**src/rtl/uart_rx_checked_if.sv**
```systemverilog
// Consumer-side bundle of the checked UART receiver: held byte, status flags
// and the valid/ready handshake.
interface uart_rx_checked_if;
  logic       rx_ready;
  logic       rx_data_valid;
  logic [7:0] rx_output;
  logic       rx_parity_err;
  logic       rx_frame_err;
  logic       rx_overrun;
  logic       rx_busy;

  // Receiver side drives the byte and the flags; the consumer drives rx_ready.
  modport master (
    input  rx_ready,
    output rx_data_valid, rx_output, rx_parity_err, rx_frame_err, rx_overrun, rx_busy
  );

  modport slave (
    output rx_ready,
    input  rx_data_valid, rx_output, rx_parity_err, rx_frame_err, rx_overrun, rx_busy
  );
endinterface

```
**src/rtl/uart_rx_checked.sv**
```systemverilog
// Checked UART receiver. It synchronises the pin and rejects start glitches.
// It also checks optional parity and the stop bit, then holds each byte for
// a valid/ready consumer and reports overrun when a byte is dropped.
module uart_rx_checked #(
  parameter int unsigned CLKS_PER_BIT = 87,
  parameter bit          PARITY_EN    = 1'b0,
  parameter bit          PARITY_ODD   = 1'b0
) (
  input  logic               i_Clock,
  input  logic               i_Rst_n,
  input  logic               rx_serial_input,
  uart_rx_checked_if.master  rx
);

  localparam int unsigned CW = (CLKS_PER_BIT > 1) ? $clog2(CLKS_PER_BIT) : 1;
  localparam logic [CW-1:0] CNT_LAST = CW'(CLKS_PER_BIT - 1);
  localparam logic [CW-1:0] CNT_HALF = CW'((CLKS_PER_BIT - 1) / 2);

  typedef enum logic [2:0] {
    S_IDLE,
    S_START,
    S_DATA,
    S_PARITY,
    S_STOP,
    S_DELIVER,
    S_BREAK
  } state_t;

  logic          sync1_q, sync2_q;
  logic          rxs;
  state_t        state_q;
  logic [CW-1:0] cnt_q;
  logic [2:0]    idx_q;
  logic [7:0]    shift_q;
  logic          perr_q, ferr_q;
  logic [7:0]    data_q;
  logic          valid_q, perr_out_q, ferr_out_q, overrun_q, busy_q;

  assign rxs = sync2_q;

  // Two-flop synchroniser on the asynchronous pin; idles high.
  always_ff @(posedge i_Clock or negedge i_Rst_n) begin
    if (!i_Rst_n) begin
      sync1_q <= 1'b1;
      sync2_q <= 1'b1;
    end else begin
      sync1_q <= rx_serial_input;
      sync2_q <= sync1_q;
    end
  end

  // Receive FSM with the output holding register and handshake.
  always_ff @(posedge i_Clock or negedge i_Rst_n) begin
    if (!i_Rst_n) begin
      state_q    <= S_IDLE;
      cnt_q      <= '0;
      idx_q      <= '0;
      shift_q    <= '0;
      perr_q     <= 1'b0;
      ferr_q     <= 1'b0;
      data_q     <= '0;
      valid_q    <= 1'b0;
      perr_out_q <= 1'b0;
      ferr_out_q <= 1'b0;
      overrun_q  <= 1'b0;
      busy_q     <= 1'b0;
    end else begin
      // The handshake clear comes first so that a same-cycle load or overrun
      // in the deliver state overrides it.
      if (valid_q && rx.rx_ready) begin
        valid_q   <= 1'b0;
        overrun_q <= 1'b0;
      end

      case (state_q)
        S_IDLE: begin
          if (!rxs) begin
            state_q <= S_START;
            busy_q  <= 1'b1;
            cnt_q   <= '0;
          end
        end

        S_START: begin
          if (cnt_q == CNT_HALF) begin
            cnt_q <= '0;
            idx_q <= '0;
            if (!rxs) begin
              state_q <= S_DATA;
            end else begin
              state_q <= S_IDLE;
              busy_q  <= 1'b0;
            end
          end else begin
            cnt_q <= cnt_q + CW'(1);
          end
        end

        S_DATA: begin
          if (cnt_q == CNT_LAST) begin
            cnt_q          <= '0;
            shift_q[idx_q] <= rxs;
            if (idx_q == 3'd7) begin
              idx_q   <= '0;
              state_q <= PARITY_EN ? S_PARITY : S_STOP;
            end else begin
              idx_q <= idx_q + 3'd1;
            end
          end else begin
            cnt_q <= cnt_q + CW'(1);
          end
        end

        S_PARITY: begin
          if (cnt_q == CNT_LAST) begin
            cnt_q   <= '0;
            perr_q  <= PARITY_EN && ((^shift_q ^ rxs) != PARITY_ODD);
            state_q <= S_STOP;
          end else begin
            cnt_q <= cnt_q + CW'(1);
          end
        end

        S_STOP: begin
          if (cnt_q == CNT_LAST) begin
            cnt_q   <= '0;
            ferr_q  <= ~rxs;
            state_q <= S_DELIVER;
          end else begin
            cnt_q <= cnt_q + CW'(1);
          end
        end

        S_DELIVER: begin
          // A byte accepted in this same cycle frees the slot for the new one.
          if (!valid_q || rx.rx_ready) begin
            data_q     <= shift_q;
            perr_out_q <= perr_q;
            ferr_out_q <= ferr_q;
            valid_q    <= 1'b1;
          end else begin
            overrun_q <= 1'b1;
          end
          state_q <= ferr_q ? S_BREAK : S_IDLE;
          busy_q  <= ferr_q;
        end

        S_BREAK: begin
          if (rxs) begin
            state_q <= S_IDLE;
            busy_q  <= 1'b0;
          end
        end

        default: begin
          state_q <= S_IDLE;
          busy_q  <= 1'b0;
        end
      endcase
    end
  end

  assign rx.rx_data_valid = valid_q;
  assign rx.rx_output     = data_q;
  assign rx.rx_parity_err = perr_out_q;
  assign rx.rx_frame_err  = ferr_out_q;
  assign rx.rx_overrun    = overrun_q;
  assign rx.rx_busy       = busy_q;

endmodule
```
**src/flat_wrapper.sv**
```systemverilog
// flat-port wrapper written by rule: the top's interface ports become plain ports
module uart_rx_checked_flat 
#(
  parameter int unsigned CLKS_PER_BIT = 87,
  parameter bit          PARITY_EN    = 1'b0,
  parameter bit          PARITY_ODD   = 1'b0
)
  (i_Clock, i_Rst_n, rx_serial_input, rx_rx_ready, rx_rx_data_valid, rx_rx_output, rx_rx_parity_err, rx_rx_frame_err, rx_rx_overrun, rx_rx_busy);
  uart_rx_checked_if rx_i ();
  input  logic i_Clock;
  input  logic i_Rst_n;
  input  logic rx_serial_input;
  input wire logic [$bits(rx_i.rx_ready)-1:0] rx_rx_ready;
  output wire logic [$bits(rx_i.rx_data_valid)-1:0] rx_rx_data_valid;
  output wire logic [$bits(rx_i.rx_output)-1:0] rx_rx_output;
  output wire logic [$bits(rx_i.rx_parity_err)-1:0] rx_rx_parity_err;
  output wire logic [$bits(rx_i.rx_frame_err)-1:0] rx_rx_frame_err;
  output wire logic [$bits(rx_i.rx_overrun)-1:0] rx_rx_overrun;
  output wire logic [$bits(rx_i.rx_busy)-1:0] rx_rx_busy;
  assign rx_i.rx_ready = rx_rx_ready;
  assign rx_rx_data_valid = rx_i.rx_data_valid;
  assign rx_rx_output = rx_i.rx_output;
  assign rx_rx_parity_err = rx_i.rx_parity_err;
  assign rx_rx_frame_err = rx_i.rx_frame_err;
  assign rx_rx_overrun = rx_i.rx_overrun;
  assign rx_rx_busy = rx_i.rx_busy;
  uart_rx_checked #(.CLKS_PER_BIT(CLKS_PER_BIT), .PARITY_EN(PARITY_EN), .PARITY_ODD(PARITY_ODD)) u_core (.i_Clock(i_Clock), .i_Rst_n(i_Rst_n), .rx_serial_input(rx_serial_input), .rx(rx_i));
endmodule
```
**config.mk**
```make
export PLATFORM = ihp-sg13g2
export DESIGN_NAME = uart_rx_checked_flat
export DESIGN_NICKNAME = d
export VERILOG_FILES = /design/src/rtl/uart_rx_checked_if.sv /design/src/rtl/uart_rx_checked.sv /design/src/flat_wrapper.sv
export SDC_FILE = /design/constraint.sdc
export NUM_CORES = 1
export LEC_CHECK = 0
export BUFFER_PORTS_ARGS = -buffer_cell sg13g2_buf_4
export CAP_MARGIN = 20
export CORE_MARGIN = 35
export CORE_UTILIZATION = 53
export CTS_CLUSTER_DIAMETER = 60
export DETAILED_ROUTE_END_ITERATION = 16
export GPL_TIMING_DRIVEN = 0
export PLACE_DENSITY = 0.72
export REMOVE_ABC_BUFFERS = 1
export SYNTH_ARGS = -nofsm -noshare
export SYNTH_HDL_FRONTEND = slang
export SYNTH_SLANG_ARGS = --single-unit
export TNS_END_PERCENT = 10
```
**constraint.sdc**
```tcl
create_clock -name i_Clock -period 1.8 [get_ports i_Clock]
set_clock_uncertainty 0.15 [all_clocks]
set_input_delay 0.09 -clock i_Clock [delete_from_list [all_inputs] [get_ports i_Clock]]
set_output_delay 0.09 -clock i_Clock [all_outputs]
set_load 0.01 [all_outputs]
```
**Yosys cells after proc, flatten, opt, wreduce, memory -nomap -nowiden**

Cells that the tools add are included.

- Flip-flop bits (word level): 36
- Output and inout bits: 13

- Add/subtract/negate cells: 2
- Magnitude comparators: 2
- Eq/ne operators: 16
- Multiplexer cells: 31
- Bitwise logic cells: 2
- Reduce and logical (&&, ||, !) cells: 15

Operators by type and width:

| operator | number |
|---|---|
| $mux 3 | 11 |
| $mux 7 | 3 |
| $pmux 3 s7 | 1 |
| $pmux 7 s3 | 1 |
| $eq 3x3->1 const B | 4 |
| $ne 2x1->1 const B | 6 |
| $mux 1 | 10 |
| $bwmux 8 | 1 |
| $reduce_and 2->1 | 4 |
| $add 7x1->7 const B | 1 |
| $eq 7x6->1 const B | 1 |
| $eq 7x7->1 const B | 1 |
| $reduce_and 7->1 | 1 |
| $eq 3x2->1 const B | 2 |
| $pmux 3 s2 | 1 |
| $reduce_and 3->1 | 2 |
| $pmux 1 s5 | 1 |
| $lt 3x4->1 const B | 1 |
| $add 3x1->3 const B | 1 |
| $demux 1 s3 | 1 |
| $eq 3x1->1 const B | 1 |
| $ge 3x1->1 const B | 1 |
| $logic_not 3->1 | 1 |
| $reduce_bool 3->1 | 1 |
| 8 further kinds | 10 |

**Logic depth before layout (Yosys ltp)**

Gate-level depths: netlist (run 1).

- Depth after elaboration: 5
- Gate-level depth with buffers: 7
- Depth with buffers taken out: 5

**Worst setup path before layout (run 1)**

No wires, ideal clock.

- Path kind: register to register
- Start: register u_core.cnt_q[1]
- End: register u_core.shift_q[0]
- Arrival time: 1.136 ns
- Required time: 1.528 ns
- Slack: 0.391 ns
- Cell stages (with the launch flop): 6
- Buffers on the path: 0
- Clock period less this slack: 1.409 ns
- Path through: dfrbpq_1 > nand3_1 > nor4_2 > nand2_1 > nor4_1 > mux2_1

- Longest elaborated chain between the ends: 2

Ends and longest elaborated chain:

| what | RTL line | text |
|---|---|---|
| start: declaration | uart_rx_checked.sv:32 | `logic [CW-1:0] cnt_q;` |
| start signal: assignment | uart_rx_checked.sv:95 | `cnt_q <= cnt_q + CW'(1);` |
| start signal: assignment | uart_rx_checked.sv:110 | `cnt_q <= cnt_q + CW'(1);` |
| start signal: assignment | uart_rx_checked.sv:120 | `cnt_q <= cnt_q + CW'(1);` |
| $eq 7x7->1 | uart_rx_checked.sv:100 | `if (cnt_q == CNT_LAST) begin` |
| $reduce_and 2->1 (no line) | n/a |  |
| end signal: indexed assignment | uart_rx_checked.sv:102 | `shift_q[idx_q] <= rxs;` |
| end: declaration | uart_rx_checked.sv:34 | `logic [7:0] shift_q;` |

Every way passes these cells.
A chain may end at the register's enable or synchronous reset.

**Worst setup path in the final report (run 1)**

Ends and elaborated chain as after synthesis.

==> impl_metrics.ini, run 1 <==
[outcome]
status = completed

[timing]
tns_ns = 0
fmax_ghz = 0.614
tightest_slew_ns = 0.479
min_period_over_period = 0.905
drv_fanout = 0
period_needed_ns = 1.63
hold_viol = 0
setup_violations = 0
relSlewSlack = 0.809
slew_violations = 0
rsz0062_at_grt = false

[global_route]
grt_overflow_total = 0
grt_pass1_wl_um = 8090
grt_start_max_net_pins = 9
grt_antenna_before_repair = 0
grt_usage = 0.0336
grt_pass1_vias = 1317

[logic_synthesis]
ys_ff_latch = 36
synth_area_leaders = dfrbpq_1 (56%), mux2_1 (10%), o21ai_1 (3.7%)
yosysWarnings = 1
syn_area_mm2 = 0.00315
ys_seq_area_frac = 0.560
syn_area_per_cell_um2 = 18.5
synthMostInstantiatedCell = dfrbpq_1
synthCells = 170
synth_common_cells = dfrbpq_1 (36), mux2_1 (18), inv_1 (13), o21ai_1 (13)
synth_largest_area_cell = dfrbpq_1
synth_top_area_share = 0.560
ys_types = 23
synthFlopType = dfrbpq_1

[route]
routed-wl-metal3_um = 2320
vias = 1334
via_per_inst = 6.44
route.detailed.drc = 0
drt.antenna.violating_nets = 0
route.metal4.wl_um = 205
dr.pass1.iters = 4
wl_per_cell_um = 24.7
wl_um = 5120
drt_iter0_drc = 73
wirelength_metal2_um = 2590

[worst_setup_path]
path_max_fanout = 8
rrSetupSlack_ns = 0.17
path_cells = nand3_1 -> nor4_2 -> buf_1 -> nand2_1 -> nor4_1 -> mux2_1
setup.worst_path.class = register to register
cp_top_family = simple AND/OR/NAND/NOR gates
crit_path_end_kind = register
slowest_stage = dfrbpq_1
slowest_delay_ns = 0.26
timing.rr.start = u_core.cnt_q[1]
worst-path-buf-inv = 1
cp.required_ns = 1.75
cp.arrival_ns = 1.58
worstSetupStartpointType = register
r2r_cells = 6
r2r-end = u_core.shift_q[0]

[hold_path]
worst_hold_path.endpoint = u_core.rxs
holdPathStages = 0
hold_class = register to register
hp-start = u_core.sync1_q

[clock_tree]
clk_latency_ns = 0.22
clk_pin_slew_ns = 0.04
root_buffer = buf_4
cts_buffers = 9
h-tree-depth = 3
numClockSinks = 36
cts_setup_buffers = 0
cts_tree = built
ctsLongestPathBuffers = 2

[floorplanning]
tap_cells = 0
dieArea_mm2 = 0.0216
die_h_um = 147
die_x_um = 147
initial_core_util = 0.571
io_pins = 17
num_rows = 19
core-area_mm2 = 0.00552

[cells_and_area]
syn_to_final_growth_pct = 14.1
drive_above_1_share = 0.135
diodes = 0
final_cells = 207
nets = 209
fillers = 259

[place]
port-buffer-count = 15
place_congestion = 0.475
hpwl_um = 3840
placed_cells = 192

[job]
maxCapViolations = 0

[power]
irDropWorstVdd_mv = 2.88
finalPower_w = 0.00180
powerDensity_mw_per_mm2 = 500
p_leak_nw = 142
[state kept, by name, indices dropped and copies added (netlist names)]
register / cells
u_core.rx.rx_output: 8
u_core.shift_q: 8
u_core.cnt_q: 7
u_core.idx_q: 3
u_core.state_q: 3
u_core.ferr_q: 1
u_core.rx.rx_busy: 1
u_core.rx.rx_data_valid: 1
u_core.rx.rx_frame_err: 1
u_core.rx.rx_overrun: 1
u_core.rxs: 1
u_core.sync1_q: 1
[final cells by class]
| class | count | area (um^2) | share of cell area |
|---|---|---|---|
| Clock buffer | 9 | 131 | 0.0363 |
| Multi-Input combinational cell | 111 | 1230 | 0.343 |
| Timing Repair Buffer | 33 | 368 | 0.102 |
| Clock inverter | 4 | 21.8 | 0.00606 |
| Inverter | 13 | 70.8 | 0.0197 |
| Tie cell | 1 | 7.26 | 0.00202 |
| Sequential cell | 36 | 1760 | 0.491 |
[worst max path at each step]
stage,from,end,depth (start not counted)
after detailed placement,u_core.state_q[0],u_core.rx.rx_output[4],7
after floorplan,u_core.cnt_q[1],u_core.shift_q[0],5
final,u_core.cnt_q[1],u_core.shift_q[0],6
after global routing,u_core.cnt_q[1],u_core.shift_q[0],6
after global placement,u_core.cnt_q[1],u_core.shift_q[4],5
after CTS,u_core.state_q[0],u_core.rx.rx_output[4],7
[cell usage in the layout, fill, tap and decap left out, drive strengths merged, types with 5 or more instances in the layout]
master	netlist	layout
nor2	11	11
nor2b	5	5
nand2	12	12
xor2	5	5
o21ai	13	13
a22oi	5	5
inv	13	17
dfrbpq	36	36
nor4	5	5
a21oi	8	8
mux2	20	20
nand3	12	12
nand4	6	6
buf	9	40
[cells by family (layout without fill, tap and decap cells)]
group,Yosys count,after routing,share of synthesized area
simple gates,59,59,0.170
flops,36,36,0.560
compound gates,27,27,0.0817
buf+inv,22,59,0.0467
mux,20,20,0.116
xor+xnor,5,5,0.0230
other cells,1,1,0.00230
[power breakdown]
group          switching (W)  total, W  internal [W]
logic              0.0000969  0.000197      0.000101
clock network       0.000174  0.000364      0.000189
registers          0.0000572   0.00124       0.00118
total               0.000328   0.00180       0.00147
[layer usage]
metal,part of all wire,vias to the layer above,track usage
Metal1,-,689,-
Metal2,0.51,609,0.0850
Metal3,0.45,36,0.0525
Metal4,0.040,0,0
Metal5,0,-,0
[metrics by stage]
stage                     area (um^2)  worst slack, ns  utilization  hold slack (ns)
after detailed placement         3410            0.100        0.618           0.0472
final                            3590            0.172        0.652           0.0481
after floorplan                  3070            0.391            -         -0.00916
after global placement           3290            0.147        0.597           0.0377
after global routing             3590           0.0528        0.652           0.0561
after CTS                        3590           0.0929        0.651           0.0510
[timing repair]
item                                    in CTS  in global routing
hold buffers                                 2                  0
resized for setup                            0                  1
endpoints found under the hold margin        3                  0
endpoints found under the setup margin       0                  8
[worst register-to-register path, delay by kind of cell (launching register included)]
kind | cells | stage delay (ns)
buf+inv | 1 | 0.21
simple gates | 4 | 0.71
mux | 1 | 0.20
flops | 1 | 0.26
No activity file was read; power rests on OpenSTA's default activity.
==> run 2: changes to the inputs <==
Settings changed: PLACE_DENSITY 0.72 to default, PLACE_DENSITY_LB_ADDON from default to 0.3.
==> impl_metrics.ini, run 2 (synthesis results as in run 1) <==
[timing]
min_period_over_period = 0.937
tns_ns = 0
rsz0062_at_grt = false
hold_viol = 0
drv_fanout = 0
period_needed_ns = 1.69
slew_violations = 0
tightest_slew_ns = 0.357
relSlewSlack = 0.858
fmax_ghz = 0.593
setup_violations = 0

[worst_setup_path]
cp.arrival_ns = 1.63
crit_path_end_kind = register
path_max_fanout = 8
setup.worst_path.class = register to register
worstSetupStartpointType = register
cp.required_ns = 1.74

[cells_and_area]
layout_commonest_cell = dfrbpq_1
syn_to_final_growth_pct = 14.1
drive_above_1_share = 0.130
multi_input_area_mm2 = 0.00123
nets = 209
fillers = 271
final_cell_mix = dfrbpq_1 (36), buf_4 (24), mux2_1 (18)
seqCellArea_mm2 = 0.00176
diodes = 0

[floorplanning]
core-area_mm2 = 0.00552
initial_core_util = 0.571
num_rows = 19
die_h_um = 147
tap_cells = 0
die_x_um = 147
io_pins = 17
dieArea_mm2 = 0.0216

[global_route]
grt_overflow_total = 0
grt_usage = 0.0318
grt_pass1_vias = 1313
grt.metal4_usage = 0.000610
grt_start_max_net_pins = 9
gr-usage-metal2 = 0.0785
gr-usage-metal3 = 0.0509
grt_pass1_wl_um = 7900
grt-busiest-layer = Metal2
grt_antenna_before_repair = 0

[route]
wl_per_cell_um = 24.7
wl_um = 5110
vias = 1344
wirelength_metal2_um = 2680
route.detailed.drc = 0
dr.pass1.iters = 4
routed-wl-metal3_um = 2260
route.metal4.wl_um = 170
via_per_inst = 6.49
drt_iter0_drc = 56
drt.antenna.violating_nets = 0

[hold_path]
hold_class = input port to asynchronous set/reset pin

[power]
finalPower_w = 0.00181
p_leak_nw = 140
powerDensity_mw_per_mm2 = 503
irDropWorstVdd_mv = 2.93

[job]
maxCapViolations = 0

[clock_tree]
cts_buffers = 9
clk_latency_ns = 0.22
numClockSinks = 36
root_buffer = buf_4
ctsHoldBuffers = 2
ctsLongestPathBuffers = 2
post_cts_resized = 0
clk_pin_slew_ns = 0.04
cts_setup_buffers = 0
cts_tree = built
h-tree-depth = 3

[outcome]
status = completed

[place]
hpwl_um = 3970
place_congestion = 0.498
port-buffer-count = 15
run 2: cell types whose count changed in the layout (fill, tap and decap cells not counted):
cell,delta
buf_2,-1
buf_1,+1
run 2: final timing paths:
kind                       slack (ns)               to               from  cells after the start
max                              0.11  u_core.cnt_q[3]  u_core.state_q[2]                      9
min                              0.06  u_core.cnt_q[6]            i_Rst_n                      2
max reg2reg                      0.11  u_core.cnt_q[3]  u_core.state_q[2]                      9
min reg2reg                      0.06       u_core.rxs     u_core.sync1_q                      0
max in group asynchronous        0.91       u_core.rxs            i_Rst_n                      4
min in group i_Clock             0.06       u_core.rxs     u_core.sync1_q                      0
run 2: critical path, cell delays in order, from the launching register on:
cell	delay (ns)
dfrbpq_1	0.17
buf_1	0.15
buf_1	0.20
nor4_1	0.09
nor2b_1	0.06
buf_1	0.15
buf_1	0.19
nand4_1	0.18
xor2_1	0.13
a21oi_1	0.09
run 2: layout make-up:
class | count | share of cell area
clock buffer | 9 | 0.0364
clock inverter | 4 | 0.00606
inverter | 13 | 0.0197
multi-input combinational | 111 | 0.343
sequential | 36 | 0.491
tie | 1 | 0.00202
timing repair buffer | 33 | 0.102
run 2: per-layer routing:
metal   part of all wire  up-vias
Metal1                 -      687
Metal2              0.52      618
Metal3              0.44       39
Metal4             0.033        0
Metal5                 0        -
run 2: report_power, final:
part           total [W]  internal, W  switching, W
logic           0.000200     0.000101     0.0000991
clock network   0.000370     0.000190      0.000180
registers        0.00124      0.00118     0.0000577
total            0.00181      0.00147      0.000337
run 2: metrics by stage:
stage | cells | util | setup slack [ns] | instance area (um^2) | hold slack, ns
floorplan | 161 | - | 0.391 | 3070 | -0.00916
global placement | 176 | 0.597 | 0.148 | 3290 | 0.0371
detailed placement | 192 | 0.618 | 0.129 | 3410 | 0.0493
CTS | 207 | 0.651 | 0.115 | 3590 | 0.0546
global route | 207 | 0.651 | 0.00313 | 3590 | 0.0578
finish | 207 | 0.651 | 0.114 | 3590 | 0.0569
==> run 3: changes to the inputs <==
Settings changed: BUFFER_PORTS_ARGS -buffer_cell sg13g2_buf_4 to -buffer_cell sg13g2_buf_2, CELL_PAD_IN_SITES_DETAIL_PLACEMENT from default to 1, CELL_PAD_IN_SITES_GLOBAL_PLACEMENT from default to 2, CORE_UTILIZATION 53 to 40.
==> impl_metrics.ini, run 3 (synthesis results as in run 1) <==
[outcome]
status = completed

[floorplanning]
die_x_um = 159
core-area_mm2 = 0.00734
dieArea_mm2 = 0.0252
io_pins = 17
num_rows = 22
tap_cells = 0
initial_core_util = 0.429
die_h_um = 159

[clock_tree]
cts_buffers = 9
h-tree-depth = 3
cts_tree = built
ctsLongestPathBuffers = 2
numClockSinks = 36
clk_latency_ns = 0.23
clk_pin_slew_ns = 0.04
cts_setup_buffers = 0
root_buffer = buf_4

[timing]
relSlewSlack = 0.838
setup_violations = 0
drv_fanout = 0
fin_hold_ws_ns = 0.0451
min_period_over_period = 0.912
slew_violations = 0
tns_ns = 0
setup_slack_ns = 0.158
period_needed_ns = 1.64
fmax_ghz = 0.609
tightest_slew_ns = 0.405
rsz0062_at_grt = false
hold_viol = 0

[place]
post-place-ws_ns = 0.106
placed_cells = 192
dpl_cell_area_mm2 = 0.00333
place_congestion = 0.495
port-buffer-count = 15
hpwl_um = 4310

[cells_and_area]
layout_commonest_cell = dfrbpq_1
nets = 209
diodes = 0
final_cells = 207
drive_above_1_share = 0.135
syn_to_final_growth_pct = 11.5
design_area_mm2 = 0.00351
final_cell_mix = dfrbpq_1 (36), mux2_1 (18), inv_1 (17)
fillers = 505

[worst_setup_path]
worst-path-buf-inv = 1
worstSetupStartpointType = register
slowest_delay_ns = 0.25
setup.worst_path.class = register to register
path_max_fanout = 8
crit_path_end_kind = register
path_cells = nand3_1 -> nor4_2 -> buf_1 -> and2_1 -> nand4_1 -> mux2_1
cp.required_ns = 1.75
cp_top_family = simple AND/OR/NAND/NOR gates
slowest_stage = dfrbpq_1
cp.arrival_ns = 1.59

[route]
route.detailed.drc = 0
wl_per_cell_um = 27.4
drt.antenna.violating_nets = 0
vias = 1309
via_per_inst = 6.32
routed-wl-metal3_um = 2530
dr.pass1.iters = 4
drt_iter0_drc = 98
wirelength_metal2_um = 3090
route.metal4.wl_um = 53
wl_um = 5670

[power]
p_leak_nw = 234
irDropWorstVdd_mv = 4.41
powerDensity_mw_per_mm2 = 514

[job]
maxCapViolations = 0

[global_route]
grt_start_max_net_pins = 9
grt_usage = 0.0312
grt_pass1_vias = 1416
grt_overflow_total = 0
grt_antenna_before_repair = 0
grt_pass1_wl_um = 9090

[hold_path]
hold_class = register to register
==> run 3: layer usage <==
layer	GRT usage	up-vias	part of all wire
Metal1	-	687	-
Metal5	0	-	0
Metal3	0.0517	9	0.45
Metal2	0.0755	613	0.54
Metal4	0	0	0.0093
==> run 3: through the flow <==
stage,utilization,power [W]
final,0.478,0.00181
after global routing,0.478,0.00189
after CTS,0.478,0.00182
after detailed placement,0.453,0.00144
after global placement,0.437,0.00142
after floorplan,-,0.00137
==> run 3: path summary, 6_finish.rpt <==
kind                                      start                     end  slack (ns)  cells past startpoint
worst min register to register   u_core.sync1_q              u_core.rxs        0.05                      0
min in group asynchronous               i_Rst_n       u_core.state_q[2]        0.06                      2
worst max register to register  u_core.cnt_q[1]       u_core.shift_q[3]        0.16                      6
worst min-delay path             u_core.sync1_q              u_core.rxs        0.05                      0
max in group asynchronous               i_Rst_n  u_core.rx.rx_output[5]        0.94                      4
worst max-delay path            u_core.cnt_q[1]       u_core.shift_q[3]        0.16                      6
==> run 3: area by class of cell <==
class	instances	area (um^2)	area share
flip-flops and latches	36	1760	0.502
multi-input cells	111	1230	0.351
repair buffers	33	287	0.0816
clock buffers	9	131	0.0372
inverters	13	70.8	0.0201
clock inverters	4	21.8	0.00620
tie cells	1	7.26	0.00207
==> run 3: timing repair <==
item,4_1_cts,5_1_grt
endpoints found under the setup margin,0,8
endpoints found under the hold margin,3,0
hold buffers,2,0
gates resized for setup,0,1
==> run 3: power by group <==
part	internal [W]	switching, W
registers	0.00118	0.0000552
logic	0.0000938	0.0000987
clock network	0.000190	0.000189
